==> config.mk <==
export PLATFORM = asap7
export DESIGN_NAME = ps2_key_gen
export DESIGN_NICKNAME = d
export VERILOG_FILES = /design/src/rtl/ps2_pkg.sv /design/src/rtl/ps2_line_filter.sv /design/src/rtl/ps2_key_gen.sv
export SDC_FILE = /design/constraint.sdc
export NUM_CORES = 1
export LEC_CHECK = 0
export ABC_AREA = 1
export BUFFER_PORTS_ARGS = -buffer_cell BUFx2_ASAP7_75t_R
export CAP_MARGIN = 40
export CORE_MARGIN = 1
export CORE_UTILIZATION = 62
export CORNER = BC
export DETAILED_ROUTE_END_ITERATION = 8
export PLACE_DENSITY = 0.86
export SYNTH_ARGS = -nofsm -noshare
export SYNTH_HDL_FRONTEND = slang
export SYNTH_SLANG_ARGS = --single-unit
==> constraint.sdc <==
# times in ps, capacitances in fF
create_clock -name clk_sys -period 290 [get_ports clk_sys]
set_input_delay 43.5 -clock clk_sys [delete_from_list [all_inputs] [get_ports clk_sys]]
set_output_delay 43.5 -clock clk_sys [all_outputs]
set_load 1 [all_outputs]
==> src/rtl/ps2_pkg.sv <==
// Shared types and byte constants for the PS/2 keyboard deserializer.
package ps2_pkg;

   typedef enum logic [1:0] {IDLE, DATA, PARITY, STOP} frame_st_t;

   localparam logic [7:0] PFX_EXT    = 8'hE0;
   localparam logic [7:0] PFX_BRK    = 8'hF0;
   localparam logic [7:0] PFX_PAUSE  = 8'hE1;
   localparam logic [2:0] PAUSE_SKIP = 3'd7;

   localparam logic [7:0] RPL_ACK    = 8'hFA;
   localparam logic [7:0] RPL_BAT    = 8'hAA;
   localparam logic [7:0] RPL_ECHO   = 8'hEE;
   localparam logic [7:0] RPL_RESEND = 8'hFE;
   localparam logic [7:0] RPL_OVR0   = 8'h00;
   localparam logic [7:0] RPL_OVR1   = 8'hFF;

   // Keyboard replies and overrun markers never reach the key decoder.
   function automatic logic is_reply(input logic [7:0] b);
      return (b == RPL_ACK)  || (b == RPL_BAT)    ||
             (b == RPL_ECHO) || (b == RPL_RESEND) ||
             (b == RPL_OVR0) || (b == RPL_OVR1);
   endfunction

endpackage

==> src/rtl/ps2_line_filter.sv <==
// Two-flop synchronizer plus stability filter for one raw PS/2 line.
module ps2_line_filter
   import ps2_pkg::*;
#(
   parameter int FILTER_LEN = 8
) (
   input  logic clk_sys,
   input  logic reset_n,
   input  logic line,
   output logic filt,
   output logic fall
);

   localparam int CW = $clog2(FILTER_LEN + 1);

   logic [1:0]    sync;
   logic [CW-1:0] cnt;

   always_ff @(posedge clk_sys or negedge reset_n) begin
      if (!reset_n) begin
         sync <= 2'b11;
         cnt  <= '0;
         filt <= 1'b1;
         fall <= 1'b0;
      end else begin
         sync <= {sync[0], line};
         fall <= 1'b0;
         if (sync[1] == filt) begin
            cnt <= '0;
         end else if (cnt == CW'(FILTER_LEN - 1)) begin
            // New level held long enough; fall fires only on 1->0.
            filt <= sync[1];
            fall <= filt;
            cnt  <= '0;
         end else begin
            cnt <= cnt + CW'(1);
         end
      end
   end

endmodule

==> src/rtl/ps2_key_gen.sv <==
// PS/2 keyboard deserializer producing the 11-bit ps2_key event word.
// Define PS2_TYPEMATIC_FILTER_EN to suppress repeated makes of the held key.
module ps2_key_gen
   import ps2_pkg::*;
#(
   parameter int CLK_HZ     = 48000000,
   parameter int TIMEOUT_US = 200,
   parameter int FILTER_LEN = 8
) (
   input  logic        clk_sys,
   input  logic        reset_n,
   input  logic        ps2_clk,
   input  logic        ps2_data,
   output logic [10:0] ps2_key,
   output logic        key_stb,
   output logic        frame_err
);

   localparam int TO_CYC = CLK_HZ / 1000000 * TIMEOUT_US;
   localparam int TW     = $clog2(TO_CYC + 1);

   logic clk_lvl;
   logic clk_fall;
   logic dat;
   logic dat_fall;
   logic unused_ok;

   ps2_line_filter #(.FILTER_LEN(FILTER_LEN)) u_clk_filt (
      .clk_sys (clk_sys),
      .reset_n (reset_n),
      .line    (ps2_clk),
      .filt    (clk_lvl),
      .fall    (clk_fall)
   );

   ps2_line_filter #(.FILTER_LEN(FILTER_LEN)) u_dat_filt (
      .clk_sys (clk_sys),
      .reset_n (reset_n),
      .line    (ps2_data),
      .filt    (dat),
      .fall    (dat_fall)
   );

   assign unused_ok = &{1'b0, clk_lvl, dat_fall};

   frame_st_t     st;
   logic [7:0]    shreg;
   logic [2:0]    bitcnt;
   logic          par;
   logic [TW-1:0] tcnt;
   logic          byte_ok;
   logic [7:0]    byte_r;

   always_ff @(posedge clk_sys or negedge reset_n) begin
      if (!reset_n) begin
         st        <= IDLE;
         shreg     <= '0;
         bitcnt    <= '0;
         par       <= 1'b0;
         tcnt      <= '0;
         byte_ok   <= 1'b0;
         byte_r    <= '0;
         frame_err <= 1'b0;
      end else begin
         byte_ok   <= 1'b0;
         frame_err <= 1'b0;
         if (clk_fall) begin
            tcnt <= '0;
            unique case (st)
               IDLE: begin
                  if (!dat) begin
                     st     <= DATA;
                     bitcnt <= '0;
                  end else begin
                     frame_err <= 1'b1;
                  end
               end
               DATA: begin
                  shreg  <= {dat, shreg[7:1]};
                  bitcnt <= bitcnt + 3'd1;
                  if (bitcnt == 3'd7) st <= PARITY;
               end
               PARITY: begin
                  par <= dat;
                  st  <= STOP;
               end
               STOP: begin
                  st <= IDLE;
                  if (dat && (^{shreg, par})) begin
                     byte_ok <= 1'b1;
                     byte_r  <= shreg;
                  end else begin
                     frame_err <= 1'b1;
                  end
               end
            endcase
         end else if (st != IDLE) begin
            // Stalled mid-frame: drop the partial byte.
            if (tcnt == TW'(TO_CYC - 1)) begin
               st        <= IDLE;
               tcnt      <= '0;
               frame_err <= 1'b1;
            end else begin
               tcnt <= tcnt + TW'(1);
            end
         end
      end
   end

   logic       ext;
   logic       brk;
   logic [2:0] skip;
`ifdef PS2_TYPEMATIC_FILTER_EN
   logic [8:0] last_make;
`endif

   always_ff @(posedge clk_sys or negedge reset_n) begin
      if (!reset_n) begin
         ps2_key   <= '0;
         key_stb   <= 1'b0;
         ext       <= 1'b0;
         brk       <= 1'b0;
         skip      <= '0;
`ifdef PS2_TYPEMATIC_FILTER_EN
         last_make <= '0;
`endif
      end else begin
         key_stb <= 1'b0;
         if (frame_err) begin
            ext  <= 1'b0;
            brk  <= 1'b0;
            skip <= '0;
         end else if (byte_ok) begin
            if (skip != 3'd0) begin
               skip <= skip - 3'd1;
            end else begin
               unique case (1'b1)
                  (byte_r == PFX_EXT):   ext  <= 1'b1;
                  (byte_r == PFX_BRK):   brk  <= 1'b1;
                  (byte_r == PFX_PAUSE): skip <= PAUSE_SKIP;
                  is_reply(byte_r):      ;
                  default: begin
                     ext <= 1'b0;
                     brk <= 1'b0;
`ifdef PS2_TYPEMATIC_FILTER_EN
                     if (brk || ({ext, byte_r} != last_make)) begin
                        ps2_key <= {~ps2_key[10], ~brk, ext, byte_r};
                        key_stb <= 1'b1;
                     end
                     if (!brk)
                        last_make <= {ext, byte_r};
                     else if ({ext, byte_r} == last_make)
                        last_make <= '0;
`else
                     ps2_key <= {~ps2_key[10], ~brk, ext, byte_r};
                     key_stb <= 1'b1;
`endif
                  end
               endcase
            end
         end
      end
   end

endmodule

# --- Word level (Yosys, flattened, before mapping) ---
# Index checks and enable logic that the tools add are counted.
word_totals:
  reg_bits: 70
  out_inout_bits: 13
  wordCells: 127
classes:
  addsub: 5
  n_eq_ne: 23
  n_mux: 42
  n_bitwise: 7
  n_reduce_logical: 30
op_table:
  columns: ["operator", "count"]
  rows:
  - ["$eq 8x8->1 const B", 8]
  - ["$mux 14", 3]
  - ["$mux 1", 20]
  - ["$mux 4", 4]
  - ["$mux 3", 5]
  - ["$add 14x1->14 const B", 1]
  - ["$eq 14x14->1 const B", 1]
  - ["$reduce_and 3->1", 4]
  - ["$mux 2", 5]
  - ["$reduce_and 2->1", 5]
  - ["$reduce_bool 2->1", 5]
  - ["$reduce_xor 9->1", 1]
  - ["$add 4x1->4 const B", 2]
  - ["$eq 4x3->1 const B", 2]
  - ["$logic_not 8->1", 1]
  - ["$pmux 2 s4", 1]
  - ["$reduce_and 4->1", 2]
  - ["$not 1->1", 7]
  - ["$ne 3x3->1 const B", 2]
  - ["$pmux 1 s2", 3]
  - ["$pmux 3 s2", 1]
  - ["$reduce_bool 3->1", 2]
  - ["$reduce_or 3->1", 2]
  - ["$logic_or 1x1->1", 5]
  - ["11 further kinds", 15]

# --- Logic depth before layout (Yosys ltp) ---
# Gate-level depths: netlist (run 1).
depth:
  ltp_word: 11
  mapped_depth: 10

# --- Hierarchy ---
# Synthesis (run 1) repeated with hierarchy kept, for this count alone.
hier_totals:
  hier_cells: 423
  area_unflattened_um2: 61.207
modules_own_cells:
  columns: ["mod", "instances", "cells_each", "area_per_inst_um2"]
  rows:
  - ["ps2_key_gen", 1, 359, 50.301]
  - ["ps2_line_filter", 2, 32, 5.453]

# --- Worst setup path after synthesis (run 1) ---
# No wires, ideal clock.
synth_path:
  kind: "register to register"
  start: "reg shreg[6]"
  end: "reg byte_r[7]"
  t_arrival_ps: 207.4
  t_required_ps: 283.2
  path_slack_ps: 75.8
  stages_incl_launch_ff: 9
  synth_period_minus_slack_ps: 214.2
  cell_sequence: "DFFASRHQNx1 > XOR2x2 > XNOR2x2 > NAND2x1 > AOI21x1 > OAI21x1 > NOR2x2 > INVx5 > AOI21x1"
synth_via:
  elab_chain_cells: 3
synth_rtl:
  columns: ["element", "line_no", "text"]
  rows:
  - ["start, declared", "ps2_key_gen.sv:47", "logic [7:0] shreg;"]
  - ["start signal, assigned", "ps2_key_gen.sv:79", "shreg <= {dat, shreg[7:1]};"]
  - ["$reduce_xor 9->1", "ps2_key_gen.sv:89", "if (dat && (^{shreg, par})) begin"]
  - ["$logic_and 1x1->1", "ps2_key_gen.sv:89", null]
  - ["$reduce_and 3->1 (no source line)", null, null]
  - ["end signal, assigned", "ps2_key_gen.sv:91", "byte_r <= shreg;"]
  - ["end, declared", "ps2_key_gen.sv:52", "logic [7:0] byte_r;"]
# Every way passes these cells.
# A chain may end at the register's enable or synchronous reset.

# --- Final worst setup path (run 1) ---
layout_path:
  start: "reg shreg[6]"
  end: "reg byte_r[0]"
# The elaborated chain is that of the path after synthesis.

==> results of run 1 <==
per-stage QoR:
stage / hold slack, ps / worst slack [ps] / utilization (%) / area (um^2)
detailed placement: 32.2 / 62.5 / 70.6 / 60.2
CTS: 4.96 / 56.5 / 72.7 / 62.0
floorplan: 17.7 / 75.8 / - / 57.2
finish: 6.24 / 55.0 / 72.7 / 62.0
global placement: 31.4 / 64.5 / 70.6 / 60.2
global route: 1.60 / 46.9 / 72.7 / 62.0
per-layer routing:
layer	share of wire, %	vias to the layer above	routed length, um	track usage, %
M1	-	1318	-	-
M2	36	1856	281	18.0
M3	55	152	431	18.5
M4	7.8	7	61	2.60
M5	0.90	0	7	1.57
M6	0	0	0	0
M7	0	-	0	0
power by group:
group / internal (W) / total, W / switching (W)
Clock: 0.000119 / 0.000242 / 0.000123
Combinational: 0.0000386 / 0.0000950 / 0.0000564
Sequential: 0.000243 / 0.000264 / 0.0000208
sequential cells by signal (all words and copies together), names as in the netlist, 2 cells and up:
| register | count |
|---|---|
| bitcnt | 3 |
| byte_r | 8 |
| ps2_key | 11 |
| shreg | 8 |
| skip | 3 |
| st | 2 |
| tcnt | 14 |
| u_clk_filt.cnt | 4 |
| u_clk_filt.sync | 2 |
| u_dat_filt.cnt | 4 |
| u_dat_filt.sync | 2 |
cell families after synthesis:
family                   Yosys count  synth area share, %
AND/OR/NAND/NOR                  122                 21.7
AO/OA/AOI/OAI                     88                 17.8
buffers and inverters             76                 6.73
other                              1               0.0808
adder cells (fa/ha/maj)            1                0.242
XOR/XNOR                          15                 4.44
flip-flops                        70                 49.0
path summary, 6_finish.rpt:
path | start | end | cells after the start
max | shreg[6] | byte_r[0] | 8
min | ps2_data | u_dat_filt.sync[0] | 2
max reg2reg | shreg[6] | byte_r[0] | 8
min reg2reg | u_dat_filt.sync[0] | u_dat_filt.sync[1] | 1
max in group asynchronous | reset_n | ps2_key[5] | 3
min in group asynchronous | reset_n | u_clk_filt.cnt[0] | 2
layout make-up:
cell class | count | area (um^2)
repair buffers | 24 | 1.82
tie cells | 70 | 3.06
inverters | 68 | 3.05
flip-flops and latches | 70 | 26.5
fillers | 426 | 23.2
clock buffers | 14 | 1.49
well taps | 68 | 1.98
clock inverters | 2 | 0.146
multi-input cells | 226 | 23.9
Yosys cell counts:
| cell type | n |
|---|---|
| DFFASRHQNx1 | 70 |
| INVx1 | 66 |
| INVx2 | 1 |
| NOR3x1 | 10 |
| AND4x1 | 6 |
| OAI21x1 | 27 |
| AOI21x1 | 17 |
| OA211x2 | 5 |
| OR4x1 | 3 |
| NOR2x1 | 37 |
| AND2x2 | 12 |
| XNOR2x2 | 4 |
| BUFx2 | 7 |
| NAND2x1 | 29 |
| XOR2x2 | 11 |
| TIEHIx1 | 1 |
| INVx5 | 1 |
| NAND2x2 | 1 |
| NAND3x1 | 1 |
| OR3x1 | 1 |
| OAI22x1 | 4 |
| OR2x2 | 2 |
| OA21x2 | 13 |
| AO21x1 | 20 |
| AND3x1 | 18 |
| AOI22x1 | 1 |
| BUFx3 | 1 |
| OR5x1 | 1 |
| NOR2x2 | 1 |
| MAJx2 | 1 |
| AO22x1 | 1 |
==> metrics.md, run 1 <==
| Metric | Value |
|---|---|
| Largest net degree at the start of global routing | 57 |
| Post-synthesis cell count | 373 |
| Overall power | 0.000601 W |
| Yosys Warn Count | 1 |
| Max Cap Viol | 0 |
| Fin cells | 542 |
| Die Area | 129 um^2 |
| Slew of the pin with the lowest slew margin | 123 ps |
| WP buf/inv | 1 |
| LEAKAGE | between 20 and 30 nW |
| Drt first pass iters | 4 |
| Max Fclk | 4.26 GHz |
| Type of the worst setup path | flip-flop to flip-flop |
| WP data required | 330 ps |
| Clk_skew | 4.13 ps |
| HP Class | input port to flip-flop |
| CTS Buf Count | 9 |
| Drc violations | 0 |
| Nets | 473 |
| Cell Rows | 34 |
| Layout cell share with drive strength beyond 1 | approximately a fifth |
| Via-per-instance ratio | 6.15 |
| Critical path arrival | approximately 280 ps |
| Final Hold Viols | 0 |
| CP top delay family | XOR/XNOR gates |
| Clk pin slew, worst setup/hold paths | 26 ps |
| Worst vdd ir | 3140 uV |
| Status | completed |
| Die Ht | approximately 11 um |
| Via Count | 3333 |
| Final period util | about four fifths |
| Clock buffer depth | 2 |
| Max-slew headroom | 61.5% |
| Count of different cell masters after synthesis | 31 |
| Port Buffers | 16 |
| Final ANT Viol Nets | 0 |
| GR Util All Layers | 8.35% |
| Clock root buffer | BUFx2 |
| DP Wirelength | 607 um |
| CTS resizes | 0 |
| Min Tclk post-route | around 240 ps |
| Clock latency on the worst-skew pair | 45 ps |
| TritonCTS clock tree | built |
| Critical path capture point type | flip-flop |
| Power per cell area | between 9000 and 10000 nW/um^2 |
| Cell Chain, Critical Path | XOR2x2, XNOR2x2, NAND2x1, AOI21x1, OAI21x1, NOR2x2, INVx5, OAI21x1 |
| Hold-fix buffers, CTS | 3 |
| Worst stage delay on the critical path | slightly below 60 ps |
| Layout area overhead | 14.5% |
| Placed insts | ~520 |
| Max Slew Vio Count | 0 |
| H-tree Lvls | 3 |
| Most used cell, CP | OAI21x1 |
| Commonest non-fill, non-tap cells in the layout | DFFASRHQNx1, TIEHIx1, INVx1 |
| Grt ovf | 0 |
| Mapped Avg Cell Area | 0.145 um^2 |
| Yosys reg bits | 70 |
| Reg-to-reg slack, setup | 55 ps |
| Post-synth design cell area | between 50 and 60 um^2 |
| Post-CTS setup buffer count | 0 |
| I/O pins | 17 |
| Cells taking the most area after synthesis | DFFASRHQNx1, NOR2x1, OAI21x1 |
| Initial core utilization | 63.5% |
| RePlAce Congestion | 0.571 |
| Vias in the first global route | around 3300 |
| Sequential share of the synthesized area | between 40% and 50% |
| Worst-path maximum fanout | 9 |
| Die width | between 10 and 15 um |
| Sink Count | 70 |
| Post-Route WL | 782 um |
| Setup tns final | 0 ps |
| Core area | approximately 85 um^2 |
| ANT cells | 0 |
| Final setup viols | 0 |
| Max stage delay cell, worst path | DFFASRHQNx1 |
| Most area-hungry cell type in the Yosys netlist | DFFASRHQNx1 |
| CP startpoint kind | flip-flop |
| DR WL/cell | 1.44 um |
| Initial DRC count | 79 |
| First-pass GRT wire length | between 1000 and 1500 um |
| Share of the synthesized area in the top cell type | 49.0% |
| RSZ-0062 raised after global routing | no |
Power figures use the tool's default switching activity.
==> run 2: changes to the inputs <==
--- a/config.mk
+++ b/config.mk
@@ -9,10 +9,10 @@
 export BUFFER_PORTS_ARGS = -buffer_cell BUFx2_ASAP7_75t_R
 export CAP_MARGIN = 40
 export CORE_MARGIN = 1
-export CORE_UTILIZATION = 62
+export CORE_UTILIZATION = 56
 export CORNER = BC
 export DETAILED_ROUTE_END_ITERATION = 8
-export PLACE_DENSITY = 0.86
+export PLACE_DENSITY = 0.82
 export SYNTH_ARGS = -nofsm -noshare
 export SYNTH_HDL_FRONTEND = slang
 export SYNTH_SLANG_ARGS = --single-unit
==> constraint.sdc (replaced) <==
# times in ps, capacitances in fF
create_clock -name clk_sys -period 189 [get_ports clk_sys]
set_input_delay 28.35 -clock clk_sys [delete_from_list [all_inputs] [get_ports clk_sys]]
set_output_delay 28.35 -clock clk_sys [all_outputs]
set_load 1 [all_outputs]
==> run 2 against run 1 <==
Net effect: the run now ends with negative setup slack unresolved; critical path depth stayed put; combinational power rose by 74%; non-clock buffer count up 53; die area increased by 8.8%; final cell count is 11% higher; largest power group is now clock.
==> metrics.md, run 2 (synthesized netlist as in run 1, its figures left out) <==
| Metric | Value |
|---|---|
| Via Count | ~3500 |
| Type of the worst setup path | flip-flop to flip-flop |
| First-pass GRT wire length | 1440 um |
| Sink Count | 70 |
| Die width | 11.8 um |
| Worst stage delay on the critical path | 48 ps |
| Placed insts | 567 |
| TritonCTS clock tree | built |
| Port Buffers | 16 |
| Cell Chain, Critical Path | XOR2x2, XNOR2x2, NAND2x1, AOI21x1, OAI21x1, BUFx6f, OAI21x1, OAI21x1 |
| Clock root buffer | BUFx2 |
| Nets | ~530 |
| RSZ-0062 raised after global routing | yes |
| Drc violations | 0 |
| Max Slew Vio Count | 0 |
| Cell Rows | 36 |
| Multi-input logic area | 24.5 um^2 |
| GR Util All Layers | 7.79% |
| Max stage delay cell, worst path | DFFASRHQNx1 |
| Initial core utilization | 57.0% |
| Critical path capture point type | flip-flop |
| Layout area overhead | 25.1% |
| Violated checks | negative setup slack |
| DR WL/cell | between 1 and 1.5 um |
| Clock latency on the worst-skew pair | about 47 ps |
| Most used cell, CP | OAI21x1 |
| Grt ovf | 0 |
| Clock buffer depth | 2 |
| Clk_skew | 4.00 ps |
| Via-per-instance ratio | about 5.9 |
| Worst vdd ir | 5720 uV |
| Worst-path maximum fanout | 7 |
| Final period util | 105% |
| CP top delay family | XOR/XNOR gates |
| Min Tclk post-route | between 150 and 200 ps |
| Register area | 26.5 um^2 |
| Critical path arrival | about 230 ps |
| Layout cell share with drive strength beyond 1 | between 20% and 30% |
| Commonest non-fill, non-tap cells in the layout | DFFASRHQNx1, TIEHIx1, INVx1 |
| Die Ht | roughly 12 um |
| Setup tns final | -136 ps |
| Top flop regs | tcnt: 14 flops, ps2_key: 11 flops |
| Clk pin slew, worst setup/hold paths | roughly 26 ps |
| CTS Buf Count | 9 |
| DP Wirelength | 637 um |
| DR WL M4 | 59 um |
| Final ANT Viol Nets | 0 |
| Status | finished, violations left |
| WP data required | 223 ps |
| HP Class | input port to asynchronous set/reset pin |
| CP startpoint kind | flip-flop |
| Max Cap Viol | 0 |
| LEAKAGE | between 30 and 40 nW |
| DR WL M3 | 456 um |
| Core area | 95.0 um^2 |
| Slew of the pin with the lowest slew margin | between 90 and 100 ps |
| Drt first pass iters | 3 |
| H-tree Lvls | 3 |
| # fillers | 487 |
| Final setup viols | 20 |
| M2 wire length | 289 um |
| Post-Route WL | 821 um |
| I/O pins | 17 |
| Fin cells | 600 |
| WP buf/inv | 1 |
| Power per cell area | around 15000 nW/um^2 |
| Die Area | 140 um^2 |
| RePlAce Congestion | 0.531 |
| Highest routed layer | M5 |
| Vias in the first global route | between 3000 and 4000 |
| Max Fclk | 5.03 GHz |
| Final worst slack | -9.96 ps |
| Overall power | 0.000988 W |
| ANT cells | 0 |
| Largest net degree at the start of global routing | 35 |
| Max reg flops | 14 |
| Final Hold Viols | 0 |
| Initial DRC count | 29 |
| Top reg by flops | tcnt |
| Max-slew headroom | 70.3% |
-- run 2: final timing paths --
kind | from | endpoint | slack [ps] | depth (start not counted)
max | shreg[1] | byte_r[5] | -10 | 8
min in group clk_sys | ps2_clk | u_clk_filt.sync[0] | 14 | 4
min | reset_n | u_clk_filt.cnt[2] | 2 | 2
min reg2reg | u_dat_filt.sync[0] | u_dat_filt.sync[1] | 30 | 1
max in group asynchronous | reset_n | ps2_key[9] | 122 | 3
max reg2reg | shreg[1] | byte_r[5] | -10 | 8
-- run 2: cell type report --
cell class              instances  share of cell area (%)
flip-flops and latches         70                    39.2
multi-input cells             227                    36.2
repair buffers                 77                    9.79
inverters                      68                    4.56
tie cells                      70                    4.52
well taps                      72                    3.10
clock buffers                  13                    2.35
clock inverters                 3                   0.366
-- run 2: what timing repair did --
item / in CTS / in global routing
setup buffers: 5 / 4
pin swaps: 7 / 3
cloned: 1 / 0
hold buffers: 5 / 2
hold endpoints to repair: 21 / 2
setup endpoints to repair: 23 / 25
gates resized for setup: 2 / 3
-- run 2: metal layers --
metal	track usage [%]	vias to the layer above
M1	-	1426
M5	2.32	0
M3	17.4	141
M7	0	-
M2	16.3	1958
M4	1.77	14
M6	0	0
-- run 2: worst reg2reg max path, delay by kind of cell, from the launching register on --
| kind | cells | stage delay [ps] |
|---|---|---|
| AND/OR/NAND/NOR | 1 | 10 |
| AO/OA/AOI/OAI | 4 | 47 |
| buffers and inverters | 1 | 21 |
| XOR/XNOR | 2 | 61 |
| flip-flops | 1 | 48 |
-- run 2: power breakdown --
group / internal, W / switching, W
clock network: 0.000216 / 0.000205
logic: 0.0000727 / 0.0000922
registers: 0.000373 / 0.0000287
-- run 2: per-stage QoR --
stage          util (%)  instance area [um^2]  hold WS, ps  worst slack, ps
2_1_floorplan         -                  57.4         2.56            -25.2
3_3_place_gp       67.6                  64.2         29.5            -5.97
3_5_place_dp       67.6                  64.2         29.5            -10.7
4_1_cts            70.7                  67.2        0.404            -9.59
5_1_grt            71.3                  67.8        0.550            -16.7
6_report           71.3                  67.8         2.03            -9.96
==> run 3: changes to the inputs <==
--- a/config.mk
+++ b/config.mk
@@ -9,10 +9,10 @@
 export BUFFER_PORTS_ARGS = -buffer_cell BUFx2_ASAP7_75t_R
 export CAP_MARGIN = 40
 export CORE_MARGIN = 1
-export CORE_UTILIZATION = 56
+export CORE_UTILIZATION = 66
 export CORNER = BC
 export DETAILED_ROUTE_END_ITERATION = 8
-export PLACE_DENSITY = 0.82
+export PLACE_DENSITY_LB_ADDON = 0.08
 export SYNTH_ARGS = -nofsm -noshare
 export SYNTH_HDL_FRONTEND = slang
 export SYNTH_SLANG_ARGS = --single-unit
==> constraint.sdc (replaced) <==
# times in ps, capacitances in fF
create_clock -name clk_sys -period 230 [get_ports clk_sys]
set_input_delay 34.5 -clock clk_sys [delete_from_list [all_inputs] [get_ports clk_sys]]
set_output_delay 34.5 -clock clk_sys [all_outputs]
set_load 1 [all_outputs]
==> run 3 against run 2 <==
Net effect: fmax fell by 8.2%; critical endpoint is now ps2_key[9]; the flow now finishes without violations; design area decreased by 6.7%; largest power group is now sequential cells; flip-flop and latch count is the same; final cell count is 7.5% lower; clock skew is 0.57 ps higher; setup slack improved by 23 ps; largest cell class unchanged; combinational power decreased by 23%; non-clock buffer count decreased by 38.
==> metrics.md, run 3 (synthesized netlist as in run 1, its figures left out) <==
| Metric | Value |
|---|---|
| Status | completed |
| CTS Buf Count | 9 |
| Setup tns final | 0 ps |
| TritonCTS clock tree | built |
| Top flop regs | tcnt: 14 flops, ps2_key: 11 flops |
| Clock latency on the worst-skew pair | 47 ps |
| Max stage delay cell, worst path | DFFASRHQNx1 |
| Sink Count | 70 |
| M2 wire length | roughly 300 um |
| Final period util | 94.2% |
| LEAKAGE | between 30 and 40 nW |
| Layout area overhead | 16.7% |
| Max Slew Vio Count | 0 |
| Clock buffer depth | 2 |
| R2R cell count | 10 |
| Type of the worst setup path | flip-flop to flip-flop |
| ANT cells | 0 |
| Power per cell area | roughly 12000 nW/um^2 |
| Drt first pass iters | 4 |
| HP Class | input port to asynchronous set/reset pin |
| Highest routed layer | M5 |
| Top reg by flops | tcnt |
| Fin cells | around 560 |
| Max Cap Viol | 0 |
| DR WL/cell | 1.46 um |
| GR Util All Layers | 8.86% |
| I/O pins | 17 |
| Hold WS | 5.65 ps |
| Port Buffers | 16 |
| Max Fclk | 4.61 GHz |
| Clock root buffer | BUFx2 |
| Cell Rows | 33 |
| RSZ-0062 raised after global routing | no |
| Final Hold Viols | 0 |
| Worst-path maximum fanout | 10 |
| WP data required | between 200 and 300 ps |
| Die width | 11.1 um |
| Post-Route WL | just over 800 um |
| DR WL M3 | ~430 um |
| Min Tclk post-route | 217 ps |
| CTS resizes | 0 |
| RePlAce Congestion | 0.565 |
| Die Ht | 11.1 um |
| Clk pin slew, worst setup/hold paths | ~28 ps |
| Worst reg2reg endpoint | ps2_key[9] |
| Placed insts | 534 |
| Worst vdd ir | 4450 uV |
| Clk_skew | between 4 and 5 ps |
| Most used cell, CP | NOR2x1 |
| Final setup viols | 0 |
| Grt ovf | 0 |
| RR Startpoint | byte_r[6] |
| Max-slew headroom | a little under three quarters |
| Final worst slack | ~13 ps |
| Drc violations | 0 |
| Cell Chain, Critical Path | INVx1, AND2x2, NAND2x1, NOR2x1, NOR2x1, NAND2x1, NOR2x1, BUFx3, AOI21x1, NOR2x1 |
| Die Area | 122 um^2 |
| DR WL M4 | 70 um |
| Critical path capture point type | flip-flop |
| Initial core utilization | 67.4% |
| Largest net degree at the start of global routing | 27 |
| DP Wirelength | ~640 um |
| Reg-to-reg slack, setup | 13 ps |
| Via Count | 3413 |
| Initial DRC count | 67 |
| H-tree Lvls | 3 |
| Max reg flops | 14 |
| Worst stage delay on the critical path | 48 ps |
| Util after Layout | about four fifths |
| Layout cell share with drive strength beyond 1 | between 20% and 30% |
| Core area | around 80 um^2 |
| Placement Setup Slack | roughly 19 ps |
| Via-per-instance ratio | 6.15 |
| Slew of the pin with the lowest slew margin | between 90 and 100 ps |
| Critical path arrival | between 200 and 250 ps |
| Vias in the first global route | 3214 |
| First-pass GRT wire length | 1420 um |
| Final ANT Viol Nets | 0 |
| Commonest non-fill, non-tap cells in the layout | DFFASRHQNx1, TIEHIx1, INVx1 |
| CP startpoint kind | flip-flop |
| Nets | 488 |
-- run 3: worst max path at each step --
| stage | startpoint | endpoint | slack, ps | cells past startpoint |
|---|---|---|---|---|
| after global routing | byte_r[6] | ps2_key[9] | 8 | 10 |
| after CTS | byte_r[6] | ps2_key[9] | 15 | 10 |
| after detailed placement | byte_r[6] | ps2_key[6] | 19 | 10 |
| after floorplan | shreg[6] | byte_r[7] | 16 | 8 |
| final | byte_r[6] | ps2_key[9] | 13 | 10 |
| after global placement | byte_r[6] | ps2_key[9] | 24 | 10 |
-- run 3: metrics by stage --
stage / cell area, um^2 / total power (W)
finish: 63.2 / 0.000753
global placement: 61.3 / 0.000461
detailed placement: 61.3 / 0.000464
floorplan: 57.2 / 0.000439
global route: 63.2 / 0.000780
CTS: 63.2 / 0.000754
-- run 3: critical path, delay by kind of cell, from the launching register on --
family | cells | cell delay (ps)
buffers and inverters | 2 | 41
and+or+nand+nor | 7 | 101
AOI/OAI and AO/OA | 1 | 10
DFF | 1 | 48
-- run 3: repair_timing --
action                    in CTS  in global routing
setup buffers                  0                  0
hold endpoints to repair      23                  0
hold buffers                   5                  0
-- run 3: power by group --
group	leakage, nW	switching, W	internal [W]	total, W
registers	7.10	0.0000246	0.000307	0.000331
clock network	1.14	0.000168	0.000127	0.000295
logic	23.2	0.0000750	0.0000516	0.000127
-- run 3: layout make-up --
class	count	area, um^2
Fill cell	389	17.1
Sequential cell	70	26.5
Clock inverter	4	0.335
Multi-Input combinational cell	226	23.9
Tie cell	70	3.06
Tap cell	66	1.92
Timing Repair Buffer	39	3.16
Inverter	68	3.05
Clock buffer	12	1.20
-- run 3: layer usage --
| metal | vias to the layer above | track usage, % |
|---|---|---|
| M7 | - | 0 |
| M6 | 0 | 0 |
| M5 | 0 | 2.15 |
| M4 | 17 | 2.50 |
| M3 | 162 | 18.8 |
| M2 | 1886 | 19.9 |
| M1 | 1348 | - |
